<file path="config.mk">
export PLATFORM = ihp-sg13g2
export DESIGN_NAME = mux4_rr_sequencer
export DESIGN_NICKNAME = d
export VERILOG_FILES = /design/src/rtl/mux_pkg.sv /design/src/rtl/rr_pick4.sv /design/src/rtl/mux4_rr_sequencer.sv
export SDC_FILE = /design/constraint.sdc
export NUM_CORES = 1
export LEC_CHECK = 0
export BUFFER_PORTS_ARGS = -buffer_cell sg13g2_buf_4
export CAP_MARGIN = 40
export CORE_UTILIZATION = 23
export DETAILED_ROUTE_END_ITERATION = 8
export HOLD_SLACK_MARGIN = 0.05
export PLACE_DENSITY_LB_ADDON = 0.25
export SETUP_SLACK_MARGIN = 0.1
export SYNTH_ARGS = -nofsm -noshare
export SYNTH_HDL_FRONTEND = slang
export SYNTH_SLANG_ARGS = --single-unit
</file>
<file path="constraint.sdc">
create_clock -name clk_i -period 0.8 [get_ports clk_i]
set_input_delay 0.12 -clock clk_i [delete_from_list [all_inputs] [get_ports clk_i]]
set_output_delay 0.12 -clock clk_i [all_outputs]
set_load 0.01 [all_outputs]
</file>
<file path="src/rtl/mux_pkg.sv">
// ---------------------------------------------------------------------------
// mux_pkg
// Shared types and constants for the 4x1 mux round-robin sequencer.
//   seq_state_t : sequencer FSM states (IDLE, SELECT, CAPTURE, OUTPUT)
//   S0..S3      : mux select codes for channels 0..3
//   NUM_CH      : number of request channels / mux inputs
//   nextPtr     : round-robin pointer advance (wraps 3 -> 0)
// ---------------------------------------------------------------------------
package mux_pkg;

   localparam int NUM_CH = 4;

   localparam logic [1:0] S0 = 2'b00;
   localparam logic [1:0] S1 = 2'b01;
   localparam logic [1:0] S2 = 2'b10;
   localparam logic [1:0] S3 = 2'b11;

   typedef enum logic [1:0] {
      IDLE    = 2'd0,
      SELECT  = 2'd1,
      CAPTURE = 2'd2,
      OUTPUT  = 2'd3
   } seq_state_t;

   // The channel just served drops to lowest priority; the 2-bit add wraps 3 -> 0.
   function automatic logic [1:0] nextPtr(input logic [1:0] sel);
      return sel + 2'd1;
   endfunction

endpackage

</file>
<file path="src/rtl/rr_pick4.sv">
// ---------------------------------------------------------------------------
// rr_pick4
// Combinational 4-way arbiter pick.
// Config macro: MUX_SEQ_FIXED_PRIO_EN
//   undefined : round-robin, search starts at ptr_i and wraps modulo 4
//   defined   : fixed priority, channel 0 highest, ptr_i ignored
// Ports:
//   req_i    in  4  per-channel request
//   ptr_i    in  2  channel holding highest priority this round
//   winner_o out 2  selected channel (S0 when no request)
//   any_o    out 1  at least one request present
// ---------------------------------------------------------------------------
module rr_pick4
   import mux_pkg::*;
(
   input  logic [NUM_CH-1:0] req_i,
   input  logic [1:0]        ptr_i,
   output logic [1:0]        winner_o,
   output logic              any_o
);

`ifdef MUX_SEQ_FIXED_PRIO_EN
   // Scan from the lowest priority upward so the highest-priority requester
   // is the last one written and therefore wins.
   always_comb begin
      winner_o = S0;
      any_o    = |req_i;
      for (int i = NUM_CH - 1; i >= 0; i--) begin
         if (req_i[i]) winner_o = 2'(i);
      end
   end
`else
   logic [1:0] cand;

   // Same scan-and-overwrite trick, but over channel offsets from ptr_i: the
   // smallest offset (closest to ptr_i going upward, wrapping) wins.
   always_comb begin
      winner_o = S0;
      any_o    = |req_i;
      cand     = ptr_i;
      for (int i = NUM_CH - 1; i >= 0; i--) begin
         cand = ptr_i + 2'(i);
         if (req_i[cand]) winner_o = cand;
      end
   end
`endif

endmodule

</file>
<file path="src/rtl/mux4_rr_sequencer.sv">
// ---------------------------------------------------------------------------
// mux4_rr_sequencer
// Control stage in front of an external 4x1 data mux. Arbitrates four request
// channels, drives the mux select, gives the mux one settle cycle, captures the
// muxed word and presents it downstream with a valid/ready handshake.
// Config macro: MUX_SEQ_FIXED_PRIO_EN (fixed priority, ch0 highest; pointer
// held at 0 and RST_PTR ignored). Default build is round-robin.
// Parameters:
//   DATA_W   width of the mux data / captured word
//   RST_PTR  channel with highest priority after reset
// Ports:
//   clk_i        in  1       clock, rising edge
//   rst_i        in  1       synchronous active-high reset
//   req_i        in  4       per-channel request
//   grant_o      out 4       one-hot pulse in the first OUTPUT cycle
//   Sel_o        out 2       registered mux select
//   mux_data_i   in  DATA_W  mux output fed back
//   out_data_o   out DATA_W  captured word
//   out_ch_o     out 2       channel the captured word came from
//   out_valid_o  out 1       out_data_o/out_ch_o valid
//   out_ready_i  in  1       downstream accept
// ---------------------------------------------------------------------------
module mux4_rr_sequencer
   import mux_pkg::*;
#(
   parameter int         DATA_W  = 4,
   parameter logic [1:0] RST_PTR = 2'd0
)
(
   input  logic              clk_i,
   input  logic              rst_i,
   input  logic [NUM_CH-1:0] req_i,
   output logic [NUM_CH-1:0] grant_o,
   output logic [1:0]        Sel_o,
   input  logic [DATA_W-1:0] mux_data_i,
   output logic [DATA_W-1:0] out_data_o,
   output logic [1:0]        out_ch_o,
   output logic              out_valid_o,
   input  logic              out_ready_i
);

`ifdef MUX_SEQ_FIXED_PRIO_EN
   localparam logic [1:0] PTR_INIT = 2'd0;
`else
   localparam logic [1:0] PTR_INIT = RST_PTR;
`endif

   seq_state_t        state_q, state_d;
   logic [1:0]        sel_q, sel_d;
   logic [1:0]        ptr_q, ptr_d;
   logic [NUM_CH-1:0] grant_q, grant_d;
   logic [DATA_W-1:0] outData_q, outData_d;
   logic [1:0]        outCh_q, outCh_d;
   logic              outValid_q, outValid_d;

   logic [1:0]        winner;
   logic              anyReq;

   rr_pick4 u_pick (
      .req_i    (req_i),
      .ptr_i    (ptr_q),
      .winner_o (winner),
      .any_o    (anyReq)
   );

   // State and output registers. Reset drops any in-flight or held word.
   always_ff @(posedge clk_i) begin
      if (rst_i) begin
         state_q    <= IDLE;
         sel_q      <= S0;
         ptr_q      <= PTR_INIT;
         grant_q    <= '0;
         outData_q  <= '0;
         outCh_q    <= S0;
         outValid_q <= 1'b0;
      end else begin
         state_q    <= state_d;
         sel_q      <= sel_d;
         ptr_q      <= ptr_d;
         grant_q    <= grant_d;
         outData_q  <= outData_d;
         outCh_q    <= outCh_d;
         outValid_q <= outValid_d;
      end
   end

   // Next-state logic. Sel only moves in IDLE, so it stays fixed from the
   // arbitration edge through capture and while the word waits downstream.
   // Grant defaults low so it is a single-cycle pulse after the capture edge.
   always_comb begin
      state_d    = state_q;
      sel_d      = sel_q;
      ptr_d      = ptr_q;
      grant_d    = '0;
      outData_d  = outData_q;
      outCh_d    = outCh_q;
      outValid_d = outValid_q;

      unique case (state_q)
         IDLE: begin
            if (anyReq) begin
               sel_d   = winner;
               state_d = SELECT;
            end
         end
         SELECT: begin
            state_d = CAPTURE;
         end
         CAPTURE: begin
            outData_d      = mux_data_i;
            outCh_d        = sel_q;
            outValid_d     = 1'b1;
            grant_d[sel_q] = 1'b1;
`ifndef MUX_SEQ_FIXED_PRIO_EN
            ptr_d          = nextPtr(sel_q);
`endif
            state_d        = OUTPUT;
         end
         OUTPUT: begin
            if (out_ready_i) begin
               outValid_d = 1'b0;
               state_d    = IDLE;
            end
         end
         default: begin
            state_d = IDLE;
         end
      endcase
   end

   assign grant_o     = grant_q;
   assign Sel_o       = sel_q;
   assign out_data_o  = outData_q;
   assign out_ch_o    = outCh_q;
   assign out_valid_o = outValid_q;

endmodule

</file>
<file path="ihp-sg13g2_excerpts/config.mk">
# From ihp-sg13g2/config.mk (excerpt)
# The design's config.mk overrides what is set with ?=.
export DONT_USE_CELLS += \
sg13g2_lgcp_1 \
sg13g2_sighold \
sg13g2_slgcp_1 \
sg13g2_dfrbp_2
export IO_PLACER_V ?= Metal2
export IO_PLACER_H ?= Metal3
export CORE_MARGIN ?= 17.5
export PLACE_DENSITY ?= 0.65
export MIN_ROUTING_LAYER    ?= Metal2
export MAX_ROUTING_LAYER    ?= Metal5
</file>
<file path="ihp-sg13g2_excerpts/tech.lef">
# From ihp-sg13g2/lef/sg13g2_tech.lef (excerpt)
LAYER Metal1
  TYPE ROUTING ;
  DIRECTION HORIZONTAL ;
  PITCH 0.42 ;
  WIDTH 0.16 ;
END Metal1
LAYER Metal2
  TYPE ROUTING ;
  DIRECTION VERTICAL ;
  PITCH 0.48 ;
  WIDTH 0.20 ;
END Metal2
LAYER Metal3
  TYPE ROUTING ;
  DIRECTION HORIZONTAL ;
  PITCH 0.42 ;
  WIDTH 0.20 ;
END Metal3
LAYER Metal4
  TYPE ROUTING ;
  DIRECTION VERTICAL ;
  PITCH 0.48 ;
  WIDTH 0.20 ;
END Metal4
LAYER Metal5
  TYPE ROUTING ;
  DIRECTION HORIZONTAL ;
  PITCH 0.42 ;
  WIDTH 0.20 ;
END Metal5
# From ihp-sg13g2/lef/sg13g2_stdcell.lef (excerpt)
SITE CoreSite
  CLASS CORE ;
  SIZE 0.48 BY 3.78 ;
END CoreSite
</file>
<file path="ihp-sg13g2_excerpts/setRC.tcl">
# From ihp-sg13g2/setRC.tcl (excerpt)
# Resistance in kohm and capacitance in pF, per um of wire. Final timing uses extracted values instead.
set_layer_rc -layer Metal2 -resistance 2.53519E-03 -capacitance 1.69121E-04
set_layer_rc -layer Metal3 -resistance 1.54329E-03 -capacitance 1.82832E-04
set_layer_rc -layer Metal4 -resistance 6.31424E-04 -capacitance 1.66454E-04
set_layer_rc -layer Metal5 -resistance 6.84051E-04 -capacitance 8.57431E-05
set_wire_rc -signal -resistance 2.07259E-03 -capacitance 1.73072E-04
set_wire_rc -clock -resistance 2.48603E-03 -capacitance 1.44812E-04
</file>
<file path="ihp-sg13g2_excerpts/cells.lib">
/* An excerpt, not the whole library; the values are those that the flow read. It holds, for a
   selection of cell families, the type with the most instances after synthesis (run 1). Some cells
   of the worst setup path after layout (run 1) are included. Some of that path's arcs have their
   delay table, with only the index points near the path's slews and loads. Everything else is left
   out. */
/* ihp-sg13g2/lib/sg13g2_stdcell_typ_1p20V_25C.lib */
library (sg13g2_stdcell_typ_1p20V_25C) {
  delay_model : table_lookup;
  capacitive_load_unit (1,pf);
  leakage_power_unit : "1pW";
  time_unit : "1ns";
  voltage_unit : "1V";
  nom_temperature : 25;
  nom_voltage : 1.2;
  operating_conditions (sg13g2_stdcell_typ_1p20V_25C) {
    process : 1;
    temperature : 25;
    voltage : 1.2;
  }
  lu_table_template (TIMING_DELAY_7x7ds1) {
    variable_1 : input_net_transition;
    variable_2 : total_output_net_capacitance;
  }
  cell (sg13g2_a21oi_1) {
    area : 9.072;
    cell_leakage_power : 114.477;
    pin (Y) {
      direction : "output";
      function : "!((A1*A2)+B1)";
      max_capacitance : 0.3;
    }
    pin (A1) {
      direction : "input";
      capacitance : 0.00301392;
      rise_capacitance : 0.00298592;
      fall_capacitance : 0.00304192;
    }
    pin (A2) {
      direction : "input";
      capacitance : 0.00304949;
      rise_capacitance : 0.00309582;
      fall_capacitance : 0.00300316;
    }
    pin (B1) {
      direction : "input";
      capacitance : 0.00287829;
      rise_capacitance : 0.0029488;
      fall_capacitance : 0.00280779;
    }
  }
  cell (sg13g2_a21oi_2) {
    area : 14.5152;
    pin (Y) {
      direction : "output";
      function : "!((A1*A2)+B1)";
      max_capacitance : 0.6;
      timing () {
        related_pin : "A1";
        timing_sense : negative_unate;
        timing_type : combinational;
        cell_rise (TIMING_DELAY_7x7ds1) {
          index_1 ("0.0186, 0.0966");
          index_2 ("0.001, 0.0468, 0.078");
          values ( \
            "0.0426892, 0.17852, 0.269002", \
            "0.0672979, 0.210893, 0.301835" \
          );
        }
      }
    }
    pin (A1) {
      direction : "input";
      capacitance : 0.00581304;
      rise_capacitance : 0.00575811;
      fall_capacitance : 0.00586796;
    }
    pin (A2) {
      direction : "input";
      capacitance : 0.00608028;
      rise_capacitance : 0.00617136;
      fall_capacitance : 0.0059892;
    }
    pin (B1) {
      direction : "input";
      capacitance : 0.00564011;
      rise_capacitance : 0.00578165;
      fall_capacitance : 0.00549856;
    }
  }
  cell (sg13g2_dfrbpq_1) {
    area : 48.9888;
    cell_leakage_power : 510.516;
    pin (Q) {
      direction : "output";
      function : "IQ";
      max_capacitance : 0.3;
    }
    pin (CLK) {
      direction : "input";
      capacitance : 0.00276968;
      rise_capacitance : 0.00296935;
      fall_capacitance : 0.00253673;
    }
    pin (D) {
      direction : "input";
      capacitance : 0.00141962;
      rise_capacitance : 0.00140953;
      fall_capacitance : 0.00142972;
    }
    pin (RESET_B) {
      direction : "input";
      capacitance : 0.00508666;
      rise_capacitance : 0.00509659;
      fall_capacitance : 0.00507838;
    }
    ff (IQ,IQN) {
      clear : "RESET_B'";
      clocked_on : "CLK";
      next_state : "D";
    }
  }
  cell (sg13g2_dfrbpq_2) {
    area : 50.8032;
    pin (Q) {
      direction : "output";
      function : "IQ";
      max_capacitance : 0.6;
      timing () {
        related_pin : "CLK";
        timing_sense : non_unate;
        timing_type : rising_edge;
        cell_fall (TIMING_DELAY_7x7ds1) {
          index_1 ("0.0186, 0.0966, 0.174");
          index_2 ("0.001, 0.0468, 0.078");
          values ( \
            "0.166796, 0.229169, 0.264228", \
            "0.204373, 0.266674, 0.301771", \
            "0.229688, 0.291984, 0.327085" \
          );
        }
      }
    }
    pin (CLK) {
      direction : "input";
      capacitance : 0.00277906;
      rise_capacitance : 0.00297907;
      fall_capacitance : 0.00254571;
    }
    pin (D) {
      direction : "input";
      capacitance : 0.00142328;
      rise_capacitance : 0.00141333;
      fall_capacitance : 0.00143324;
    }
    pin (RESET_B) {
      direction : "input";
      capacitance : 0.00513072;
      rise_capacitance : 0.00514108;
      fall_capacitance : 0.00512209;
    }
    ff (IQ,IQN) {
      clear : "RESET_B'";
      clocked_on : "CLK";
      next_state : "D";
    }
  }
  cell (sg13g2_inv_1) {
    area : 5.4432;
    cell_leakage_power : 63.0032;
    pin (Y) {
      direction : "output";
      function : "!(A)";
      max_capacitance : 0.3;
    }
    pin (A) {
      direction : "input";
      capacitance : 0.00286745;
      rise_capacitance : 0.0029192;
      fall_capacitance : 0.00281571;
    }
  }
  cell (sg13g2_nand2_1) {
    area : 7.2576;
    cell_leakage_power : 81.2456;
    pin (Y) {
      direction : "output";
      function : "!(A*B)";
      max_capacitance : 0.3;
    }
    pin (A) {
      direction : "input";
      capacitance : 0.00288593;
      rise_capacitance : 0.00292764;
      fall_capacitance : 0.00284422;
    }
    pin (B) {
      direction : "input";
      capacitance : 0.00297812;
      rise_capacitance : 0.00309603;
      fall_capacitance : 0.0028602;
    }
  }
  cell (sg13g2_nand2b_2) {
    area : 14.5152;
    pin (Y) {
      direction : "output";
      function : "!(!A_N*B)";
      max_capacitance : 0.6;
      timing () {
        related_pin : "B";
        timing_sense : negative_unate;
        timing_type : combinational;
        cell_fall (TIMING_DELAY_7x7ds1) {
          index_1 ("0.0186, 0.0966, 0.174");
          index_2 ("0.001, 0.0468");
          values ( \
            "0.0274965, 0.129096", \
            "0.0485484, 0.170376", \
            "0.0602434, 0.206255" \
          );
        }
      }
    }
    pin (A_N) {
      direction : "input";
      capacitance : 0.00219968;
      rise_capacitance : 0.00223209;
      fall_capacitance : 0.00216728;
    }
    pin (B) {
      direction : "input";
      capacitance : 0.00561566;
      rise_capacitance : 0.00570838;
      fall_capacitance : 0.00552294;
    }
  }
  cell (sg13g2_nor2_1) {
    area : 7.2576;
    cell_leakage_power : 82.9235;
    pin (Y) {
      direction : "output";
      function : "!(A+B)";
      max_capacitance : 0.3;
    }
    pin (A) {
      direction : "input";
      capacitance : 0.00304068;
      rise_capacitance : 0.00301218;
      fall_capacitance : 0.00306918;
    }
    pin (B) {
      direction : "input";
      capacitance : 0.00291906;
      rise_capacitance : 0.00299277;
      fall_capacitance : 0.00284534;
    }
  }
  cell (sg13g2_nor2_2) {
    area : 10.8864;
    pin (Y) {
      direction : "output";
      function : "!(A+B)";
      max_capacitance : 0.3;
      timing () {
        related_pin : "A";
        timing_sense : negative_unate;
        timing_type : combinational;
        cell_rise (TIMING_DELAY_7x7ds1) {
          index_1 ("0.0186, 0.0966, 0.174");
          index_2 ("0.001, 0.0234");
          values ( \
            "0.0393946, 0.106203", \
            "0.0627281, 0.136898", \
            "0.0745904, 0.16073" \
          );
        }
      }
    }
    pin (A) {
      direction : "input";
      capacitance : 0.00580332;
      rise_capacitance : 0.0057576;
      fall_capacitance : 0.00584904;
    }
    pin (B) {
      direction : "input";
      capacitance : 0.00560432;
      rise_capacitance : 0.00575112;
      fall_capacitance : 0.00545751;
    }
  }
  cell (sg13g2_or3_2) {
    area : 14.5152;
    pin (X) {
      direction : "output";
      function : "(A+B+C)";
      max_capacitance : 0.6;
      timing () {
        related_pin : "B";
        timing_sense : positive_unate;
        timing_type : combinational;
        cell_fall (TIMING_DELAY_7x7ds1) {
          index_1 ("0.0186, 0.0966");
          index_2 ("0.001, 0.0468, 0.078");
          values ( \
            "0.162252, 0.253196, 0.29382", \
            "0.19095, 0.282222, 0.323342" \
          );
        }
      }
    }
    pin (A) {
      direction : "input";
      capacitance : 0.00258569;
      rise_capacitance : 0.00259398;
      fall_capacitance : 0.00257739;
    }
    pin (B) {
      direction : "input";
      capacitance : 0.00252154;
      rise_capacitance : 0.00255633;
      fall_capacitance : 0.00248675;
    }
    pin (C) {
      direction : "input";
      capacitance : 0.00239671;
      rise_capacitance : 0.002495;
      fall_capacitance : 0.00229842;
    }
  }
}
</file>
### Cells and area after synthesis (run 1), for the excerpt's cell types

Cells by type
* nand2_1: count 18, area 130.6 um^2
* dfrbpq_1: count 17, area 832.8 um^2
* a21oi_1: count 11, area 99.8 um^2
* nor2_1: count 5, area 36.3 um^2
* inv_1: count 5, area 27.2 um^2
* a21oi_2: count 1, area 14.5 um^2
* nand2b_2: count 1, area 14.5 um^2
* or3_2: count 1, area 14.5 um^2
* nor2_2: count 1, area 10.9 um^2
* other types (16): count 24, area 263.1 um^2
* all cells: count 84, area 1444.2 um^2

### Cell delays on the worst setup path of the routed design (run 1)

With extracted wires. A load is pins plus wire; the timer also models wire resistance, so a delay can differ from the table's value at that load.

* path kind: flip-flop to flip-flop
* launch clock arrival: 0.1811 ns

Arc by arc
* dfrbpq_2: arc CLK->Q, transitions rise->fall, wire delay to the input 0.0000 ns, input slew 0.0386 ns, load capacitance 0.0259 pF, arc delay 0.2102 ns, output arrival 0.3913 ns
* nor2_2: arc A->Y, transitions fall->rise, wire delay to the input 0.0002 ns, input slew 0.0521 ns, load capacitance 0.0150 pF, arc delay 0.0930 ns, output arrival 0.4844 ns
* nand2b_2: arc B->Y, transitions rise->fall, wire delay to the input 0.0002 ns, input slew 0.0811 ns, load capacitance 0.0079 pF, arc delay 0.0621 ns, output arrival 0.5468 ns
* or3_2: arc B->X, transitions fall->fall, wire delay to the input 0.0001 ns, input slew 0.0458 ns, load capacitance 0.0063 pF, arc delay 0.1829 ns, output arrival 0.7297 ns
* a21oi_2: arc A1->Y, transitions fall->rise, wire delay to the input 0.0000 ns, input slew 0.0458 ns, load capacitance 0.0024 pF, arc delay 0.0555 ns, output arrival 0.7852 ns

* arrival time: 0.7852 ns
* data required time: 0.8619 ns
* slack: 0.0766 ns

==> results of run 1 <==
==> sequential cells by signal, summed over array words and instances, names as in the netlist <==
signal and flops:
ptr_q 2, grant_o 4, out_valid_o 1, Sel_o 2
state_q 2, out_ch_o 2, out_data_o 4
==> per-stage QoR <==
| step | cells | hold WS [ps] |
|---|---|---|
| 2_1_floorplan | 100 | 224 |
| 3_5_place_dp | 128 | 286 |
| 6_report | 140 | 96.5 |
| 4_1_cts | 139 | 89.6 |
| 3_3_place_gp | 128 | 282 |
| 5_1_grt | 140 | 87.6 |
==> layout make-up <==
class                           instances  area [sq um]  share of cell area [%]
Tie cell                               17           123                    5.84
Clock buffer                            5          72.6                    3.43
Timing Repair Buffer                   35           448                    21.2
Inverter                                5          27.2                    1.29
Sequential cell                        17           842                    39.8
Clock inverter                          3          16.3                   0.773
Multi-Input combinational cell         58           584                    27.6
==> logic make-up after synthesis <==
| logic type | Yosys count | synth area share [%] |
|---|---|---|
| DFF | 17 | 57.7 |
| buffers and inverters | 8 | 3.64 |
| AOI/OAI and AO/OA | 17 | 11.9 |
| other | 1 | 0.503 |
| and+or+nand+nor | 40 | 25.3 |
| xor gates and xnor gates | 1 | 1.01 |
==> critical path: stages (launching register included) <==
cell      delay [ps]
dfrbpq_2         210
nor2_2            90
nand2b_2          60
or3_2            180
a21oi_2           60
==> cell usage after synthesis <==
cell type  number
nor2b_2         1
nand3b_1        1
nand2b_2        1
nor3_1          2
nand2b_1        2
nand2_1        18
a22oi_1         1
dfrbpq_1       17
nor2_1          5
nor4_2          1
nor2_2          1
a21oi_2         1
or3_2           1
inv_1           5
nor2b_1         1
a21oi_1        11
or2_1           1
buf_2           2
xor2_1          1
tiehi           1
buf_1           1
a221oi_1        2
and3_1          1
nor4_1          4
o21ai_1         2
==> report_power, final <==
group          total, uW  internal [uW]  switching [uW]
registers           1250           1220            31.9
clock network        432            240             192
logic                227            122             106
total               1910           1580             329
==> routing by layer <==
metal	vias to the layer above	global-route usage, %	wire (um)
Metal5	-	0	0
Metal4	0	0	34
Metal3	7	5.02	1130
Metal2	285	7.77	1560
Metal1	393	-	-
==> how the worst max path moves through the flow <==
stage,startpoint,end,slack [ps],cells after the start
global placement,req_i[1],Sel_o[1],40,5
finish,state_q[0],Sel_o[1],80,4
CTS,state_q[1],Sel_o[1],70,4
floorplan,state_q[1],Sel_o[1],110,4
global route,state_q[0],Sel_o[0],20,4
detailed placement,req_i[1],Sel_o[1],40,5
==> what timing repair did <==
action	CTS	global route
cloned	0	0
gates resized for setup	10	4
endpoints found under the setup margin	17	15
setup buffers	3	1
hold buffers	0	0
pin swaps	2	3
==> summary.md, run 1 <==
| Metric | Value |
|---|---|
| Clk sinks | `17` |
| Fmax | `1380 MHz` |
| Drt first pass iters | `4` |
| LEAKAGE | `0.247 uW` |
| R2R cell count | `4` |
| # DRC | `0` |
| Ports | `24` |
| Syn Inst Count | `84` |
| Setup ws final | `76.6 ps` |
| Wire per inst | `19.5 um` |
| Critical Path AT | `790 ps` |
| PortBufs | `23` |
| CP Max Fanout | `6` |
| Minimum clock period | `723 ps` |
| Tap Cells | `0` |
| Commonest non-fill, non-tap cell in the layout | `buf_4` |
| Peak VDD IR | `3.86 mV` |
| CP Data Required Time | `860 ps` |
| DRT antenna net count | `0` |
| Post-DP HPWL | `2.18 mm` |
| Final Hold Viols | `0` |
| #FFs+latches synth | `17` |
| Total wire length | `2.73 mm` |
| Area of the mapped netlist | `0.00144 sq mm` |
| Largest net degree at the start of global routing | `9` |
| Area leader, netlist | `dfrbpq_1` |
| Yosys cell types | `25` |
| Top post-synthesis cells by area | `dfrbpq_1, nand2_1, a21oi_1` |
| Setup tns final | `0 ps` |
| Fillers | `407` |
| Yosys warns | `1` |
| Pin slew with the least headroom to its limit | `152 ps` |
| Slew Limit Fails | `0` |
| Hold EP | `Sel_o[1]` |
| CORE AREA | `0.00595 sq mm` |
| Die Y-Extent | `114 um` |
| Vias per inst | `4.89` |
| Register area share after synthesis | `57.7%` |
| Area post-placement | `0.00193 sq mm` |
| CTS buffer count | `5` |
| Finished Cell Area | `0.00211 sq mm` |
| Cell Pwr Density | `903 mW/mm^2` |
| Area grow syn2layout | `46.4%` |
| Nets | `150` |
| Placement Setup Slack | `44.6 ps` |
| CTS tree | `done` |
| Syn Area/Cell | `17.2 sq um` |
| Antenna Cells | `0` |
| Period utilization | `90.4%` |
| Initial Util | `24.3%` |
| Routability Congestion | `0.467` |
| R2r endpoint | `Sel_o[1]` |
| First-pass GRT wire length | `4.29 mm` |
| Clk buf depth | `2` |
| Hold Startpoint | `rst_i` |
| Drt initial violations | `16` |
| Status | `finished clean` |
| Die X | `114 um` |
| CTS H-Tree Depth | `2` |
| Die ar. | `0.0131 sq mm` |
| Grt total ovfl | `0` |
| Worst skew pair latency | `180 ps` |
| Max Clock Skew | `2.72 ps` |
| Core Util, Final | `35.5%` |
| Vias in the first global route | `706` |
| Class of the worst hold path | `in2reg` |
| GRT Total Usage | `3.12%` |
| Share of layout cells above drive strength 1 | `34.3%` |
| Final setup vio count | `0` |
| CTS root buf | `buf_4` |
| Antenna violations before repair | `0` |
| Max-fanout violation count | `0` |
| FP Rows | `20` |
| Worst-path clk slew | `40 ps` |
| Post-synth top area share | `57.7%` |
| Worst setup EP type | `flop` |
| Most frequent cells in the layout | `buf_4, tiehi, nand2_1` |
| Max Cap Violations | `0` |
| Max_slew headroom | `93.9%` |
| R2R Setup Slk | `80 ps` |
| Reg2reg start | `state_q[0]` |
| Design Power | `1910 uW` |
| DR vias | `685` |
| Worst Hold Path Cells | `2` |
| CP startpoint kind | `flop` |
| CP Class | `reg2reg` |
| Unrepaired setup endpoints after global routing | `true` |
Note: power is estimated with default switching activity, not from simulation.
==> run 2: changes to the inputs <==
--- a/config.mk
+++ b/config.mk
@@ -7,6 +7,7 @@
 export LEC_CHECK = 0
 export BUFFER_PORTS_ARGS = -buffer_cell sg13g2_buf_4
 export CAP_MARGIN = 40
+export CORE_ASPECT_RATIO = 0.8
 export CORE_UTILIZATION = 23
 export DETAILED_ROUTE_END_ITERATION = 8
 export HOLD_SLACK_MARGIN = 0.05
==> run 2 against run 1 <==
Against the previous run: non-clock buffer count grew 7; critical path depth grew 1; worst hold slack lost 6.0 ps; global-route usage grew 0.39 points; clock skew grew 2.9 ps; sequential power is essentially flat.
==> summary.md, run 2 (same netlist as run 1, synthesis figures left out) <==
| Metric | Value |
|---|---|
| Wire per inst | `21.2 um` |
| CORE AREA | `0.00601 sq mm` |
| Slew Limit Fails | `0` |
| Initial Util | `24.0%` |
| Hold Startpoint | `rst_i` |
| Setup ws final | `32.1 ps` |
| Max_slew headroom | `92.8%` |
| Total wire length | `3.12 mm` |
| CP Class | `reg2reg` |
| Clk pwr share | `22.9%` |
| PortBufs | `23` |
| First-pass GRT wire length | `4.74 mm` |
| CTS H-Tree Depth | `2` |
| Int Pwr | `1600 uW` |
| LEAKAGE | `0.243 uW` |
| Class of the worst hold path | `in2reg` |
| Max Clock Skew | `5.63 ps` |
| Final hold slack | `90.5 ps` |
| CTS tree | `done` |
| Register Area | `844 sq um` |
| GRT Total Usage | `3.51%` |
| Placement Setup Slack | `37.1 ps` |
| Antenna Cells | `0` |
| Commonest non-fill, non-tap cell in the layout | `buf_4` |
| Antenna violations before repair | `0` |
| Routability Congestion | `0.478` |
| Peak VDD IR | `4.57 mV` |
| Post-DP HPWL | `2.26 mm` |
| Vias in the first global route | `741` |
| Nets | `157` |
| Worst setup EP type | `flop` |
| Pin slew with the least headroom to its limit | `180 ps` |
| Unrepaired setup endpoints after global routing | `true` |
| Sequential power share | `62.9%` |
| FP Rows | `18` |
| Area grow syn2layout | `57.9%` |
| Worst skew pair latency | `190 ps` |
| Drt first pass iters | `4` |
| Final Hold Viols | `0` |
| CP startpoint | `ptr_q[0]` |
| Fillers | `402` |
| Largest net degree at the start of global routing | `9` |
| Die ar. | `0.0131 sq mm` |
| Reg2reg start | `ptr_q[0]` |
| Clk buf depth | `2` |
| Ports | `24` |
| DRT antenna net count | `0` |
| Die X | `124 um` |
| Vias per inst | `4.99` |
| Final setup vio count | `0` |
| Die Y-Extent | `106 um` |
| Clk sinks | `17` |
| Drt initial violations | `42` |
| Net Sw Frac | `19.1%` |
| Most frequent cells in the layout | `buf_4, tiehi, buf_1` |
| Area of the multi-input gates | `673 sq um` |
| CP Max Fanout | `3` |
| Share of layout cells above drive strength 1 | `44.9%` |
| Switching Power | `377 uW` |
| Max-fanout violation count | `0` |
| Worst-path clk slew | `40 ps` |
| Minimum clock period | `768 ps` |
| CP Data Required Time | `860 ps` |
| CTS buffer count | `5` |
| Period utilization | `96.0%` |
| Max Cap Violations | `0` |
| Grt total ovfl | `0` |
| DR vias | `734` |
| Gate power share | `14.1%` |
| Status | `finished clean` |
| R2R Setup Slk | `30 ps` |
| Critical Path AT | `830 ps` |
| Tap Cells | `0` |
| CTS root buf | `buf_4` |
| CP startpoint kind | `flop` |
| Cell Pwr Density | `868 mW/mm^2` |
| Fmax | `1300 MHz` |
| # DRC | `0` |
| Setup tns final | `0 ps` |
==> run 2: per-layer routing <==
| metal | part of all wire [%] | vias to the layer above | GRT usage [%] | routed length (um) |
|---|---|---|---|---|
| Metal5 | 0 | - | 0 | 0 |
| Metal4 | 2.9 | 0 | 0.264 | 92 |
| Metal3 | 43 | 12 | 5.47 | 1350 |
| Metal2 | 54 | 316 | 8.85 | 1680 |
| Metal1 | - | 406 | - | - |
==> run 2: power groups by stage <==
stage / logic, uW / registers (uW) / clock network [uW]
finish: 280 / 1250 / 454
global route: 306 / 1250 / 516
CTS: 237 / 1250 / 468
detailed placement: 210 / 1260 / 0
global placement: 205 / 1260 / 0
floorplan: 100 / 1250 / 0
==> run 2: final timing paths <==
path,cells after the start,endpoint
hold reg to reg,2,out_data_o[0]
setup / recovery,5,Sel_o[0]
setup reg to reg,5,Sel_o[0]
hold / removal,2,ptr_q[0]
==> run 2: final cells by class <==
class,instances,share of cell area [%]
Tie cell,17,5.41
Inverter,5,1.27
Timing Repair Buffer,42,22.9
Sequential cell,17,37.0
Clock buffer,5,3.18
Clock inverter,3,0.716
Multi-Input combinational cell,58,29.5
==> run 2: critical path, cell delays in order (launching register included) <==
cell	delay, ps
dfrbpq_2	210
inv_2	40
buf_1	70
a221oi_1	170
a21oi_1	70
o21ai_1	90
==> run 2: through the flow <==
stage               std cells  total power [uW]  instance area, sq um  util [%]
floorplan                 100              1350                  1560         -
global placement          127              1460                  1940      32.3
detailed placement        127              1470                  1940      32.3
CTS                       140              1950                  2130      35.5
global route              147              2070                  2280      38.0
finish                    147              1980                  2280      38.0
==> run 2: what timing repair did <==
action,4_1_cts,5_1_grt
gates resized for setup,15,16
setup buffers,5,7
pin swaps,4,5
hold buffers,0,0
setup endpoints to repair,17,17
==> run 3: changes to the inputs <==
--- a/config.mk
+++ b/config.mk
@@ -11,7 +11,7 @@
 export CORE_UTILIZATION = 23
 export DETAILED_ROUTE_END_ITERATION = 8
 export HOLD_SLACK_MARGIN = 0.05
-export PLACE_DENSITY_LB_ADDON = 0.25
+export PLACE_DENSITY = 0.53
 export SETUP_SLACK_MARGIN = 0.1
 export SYNTH_ARGS = -nofsm -noshare
 export SYNTH_HDL_FRONTEND = slang
==> run 3 against run 2 <==
Against the previous run: sequential power barely moved; setup slack improved by 46 ps; core utilization fell by 1.2 points; critical path depth did not move; total power fell by 1.6%; sequential share of layout area rose by 1.2 points; die area did not move; clock-buffer cell count did not move; fmax rose by 6.4%; wire length fell by 6.5%; cell area fell by 3.3%; register-to-register slack improved by 50 ps; largest cell class unchanged.
==> summary.md, run 3 (same netlist as run 1, synthesis figures left out) <==
| Metric | Value |
|---|---|
| Status | `finished clean` |
| Worst-path clk slew | `40 ps` |
| LEAKAGE | `0.249 uW` |
| Drt initial violations | `28` |
| CP Class | `reg2reg` |
| GRT Total Usage | `3.43%` |
| DR vias | `721` |
| Max-fanout violation count | `0` |
| Critical Path AT | `790 ps` |
| Final Hold Viols | `0` |
| Max Clock Skew | `1.59 ps` |
| Die X | `124 um` |
| CP Data Required Time | `870 ps` |
| Commonest non-fill, non-tap cell in the layout | `buf_4` |
| Clk sinks | `17` |
| CP startpoint kind | `flop` |
| Worst skew pair latency | `190 ps` |
| CORE AREA | `0.00601 sq mm` |
| Placement Setup Slack | `12.6 ps` |
| Wire per inst | `20.1 um` |
| Drt first pass iters | `4` |
| Antenna violations before repair | `0` |
| Worst setup EP type | `flop` |
| Tap Cells | `0` |
| CP Max Fanout | `4` |
| Unrepaired setup endpoints after global routing | `true` |
| Fmax | `1390 MHz` |
| First-pass GRT wire length | `4.70 mm` |
| CP startpoint | `state_q[0]` |
| Antenna Cells | `0` |
| Routability Congestion | `0.505` |
| Most frequent cells in the layout | `buf_4, tiehi, buf_1` |
| Setup tns final | `0 ps` |
| # hold bufs at CTS | `0` |
| Max_slew headroom | `91.5%` |
| CTS root buf | `buf_4` |
| Total wire length | `2.92 mm` |
| Slew Limit Fails | `0` |
| Share of layout cells above drive strength 1 | `43.4%` |
| Hold Startpoint | `rst_i` |
| Area post-placement | `0.00194 sq mm` |
| Vias in the first global route | `783` |
| Die ar. | `0.0131 sq mm` |
| Reg2reg start | `state_q[0]` |
| Ports | `24` |
| DRT antenna net count | `0` |
| # DRC | `0` |
| Max Cap Violations | `0` |
| Cell Pwr Density | `883 mW/mm^2` |
| R2R cell count | `5` |
| CTS buffer count | `5` |
| Die Y-Extent | `106 um` |
| Final hold slack | `88.4 ps` |
| Finished Cell Area | `0.00221 sq mm` |
| Setup ws final | `78.4 ps` |
| Largest net degree at the start of global routing | `9` |
| Worst Hold Path Cells | `2` |
| Pin slew with the least headroom to its limit | `212 ps` |
| CTS tree | `done` |
| Nets | `155` |
| Minimum clock period | `722 ps` |
| Area grow syn2layout | `52.8%` |
| FP Rows | `18` |
| Final setup vio count | `0` |
| Initial Util | `24.0%` |
| Peak VDD IR | `8.12 mV` |
| PortBufs | `23` |
| Post-DP HPWL | `2.18 mm` |
| Grt total ovfl | `0` |
| CTS H-Tree Depth | `2` |
| Fillers | `393` |
| Vias per inst | `4.97` |
| Clk buf depth | `2` |
| Period utilization | `90.2%` |
| Class of the worst hold path | `in2reg` |
==> run 3: cell types whose count changed in the layout (fill, tap and decap cells not counted), sizes merged <==
cell and change:
buf -2
==> run 3: repair_timing <==
action	4_1_cts	5_1_grt
endpoints found under the setup margin	15	14
setup buffers	7	3
pin swaps	1	8
gates resized for setup	5	22
==> run 3: power breakdown <==
part,switching (uW),internal (uW)
Clock,201,240
Sequential,33.1,1220
Combinational,123,133
==> run 3: per-layer routing <==
| layer | wire length [um] | up-vias | part of all wire (%) | GRT usage, % |
|---|---|---|---|---|
| Metal3 | 1390 | 6 | 48 | 5.71 |
| Metal1 | - | 404 | - | - |
| Metal4 | 14 | 0 | 0.48 | 0 |
| Metal2 | 1510 | 311 | 52 | 8.40 |
| Metal5 | 0 | - | 0 | 0 |
==> run 3: path summary, 6_finish.rpt <==
kind | slack, ps | end
setup / recovery | 80 | Sel_o[0]
hold reg to reg | 310 | out_data_o[3]
hold / removal | 90 | ptr_q[0]
setup reg to reg | 80 | Sel_o[0]
==> run 3: cell type report <==
type,count,area (sq um),share of cell area [%]
clock buffer,5,72.6,3.29
clock inverter,3,16.3,0.740
inverter,5,29.0,1.32
multi-input combinational,58,642,29.1
sequential,17,844,38.2
tie,17,123,5.59
timing repair buffer,40,479,21.7
==> run 3: metrics by stage <==
step	std cells	total power [uW]	utilization (%)
CTS	142	1930	34.7
floorplan	100	1350	-
finish	145	1950	36.7
global route	145	2040	36.7
detailed placement	127	1460	32.2
global placement	127	1460	32.2
==> run 3: worst max-delay path, cell delays in order, from the launching register on <==
cell and delay (ps):
dfrbpq_2 200, nor2_2 90, buf_1 90, o21ai_1 50, or2_1 100, o21ai_1 70
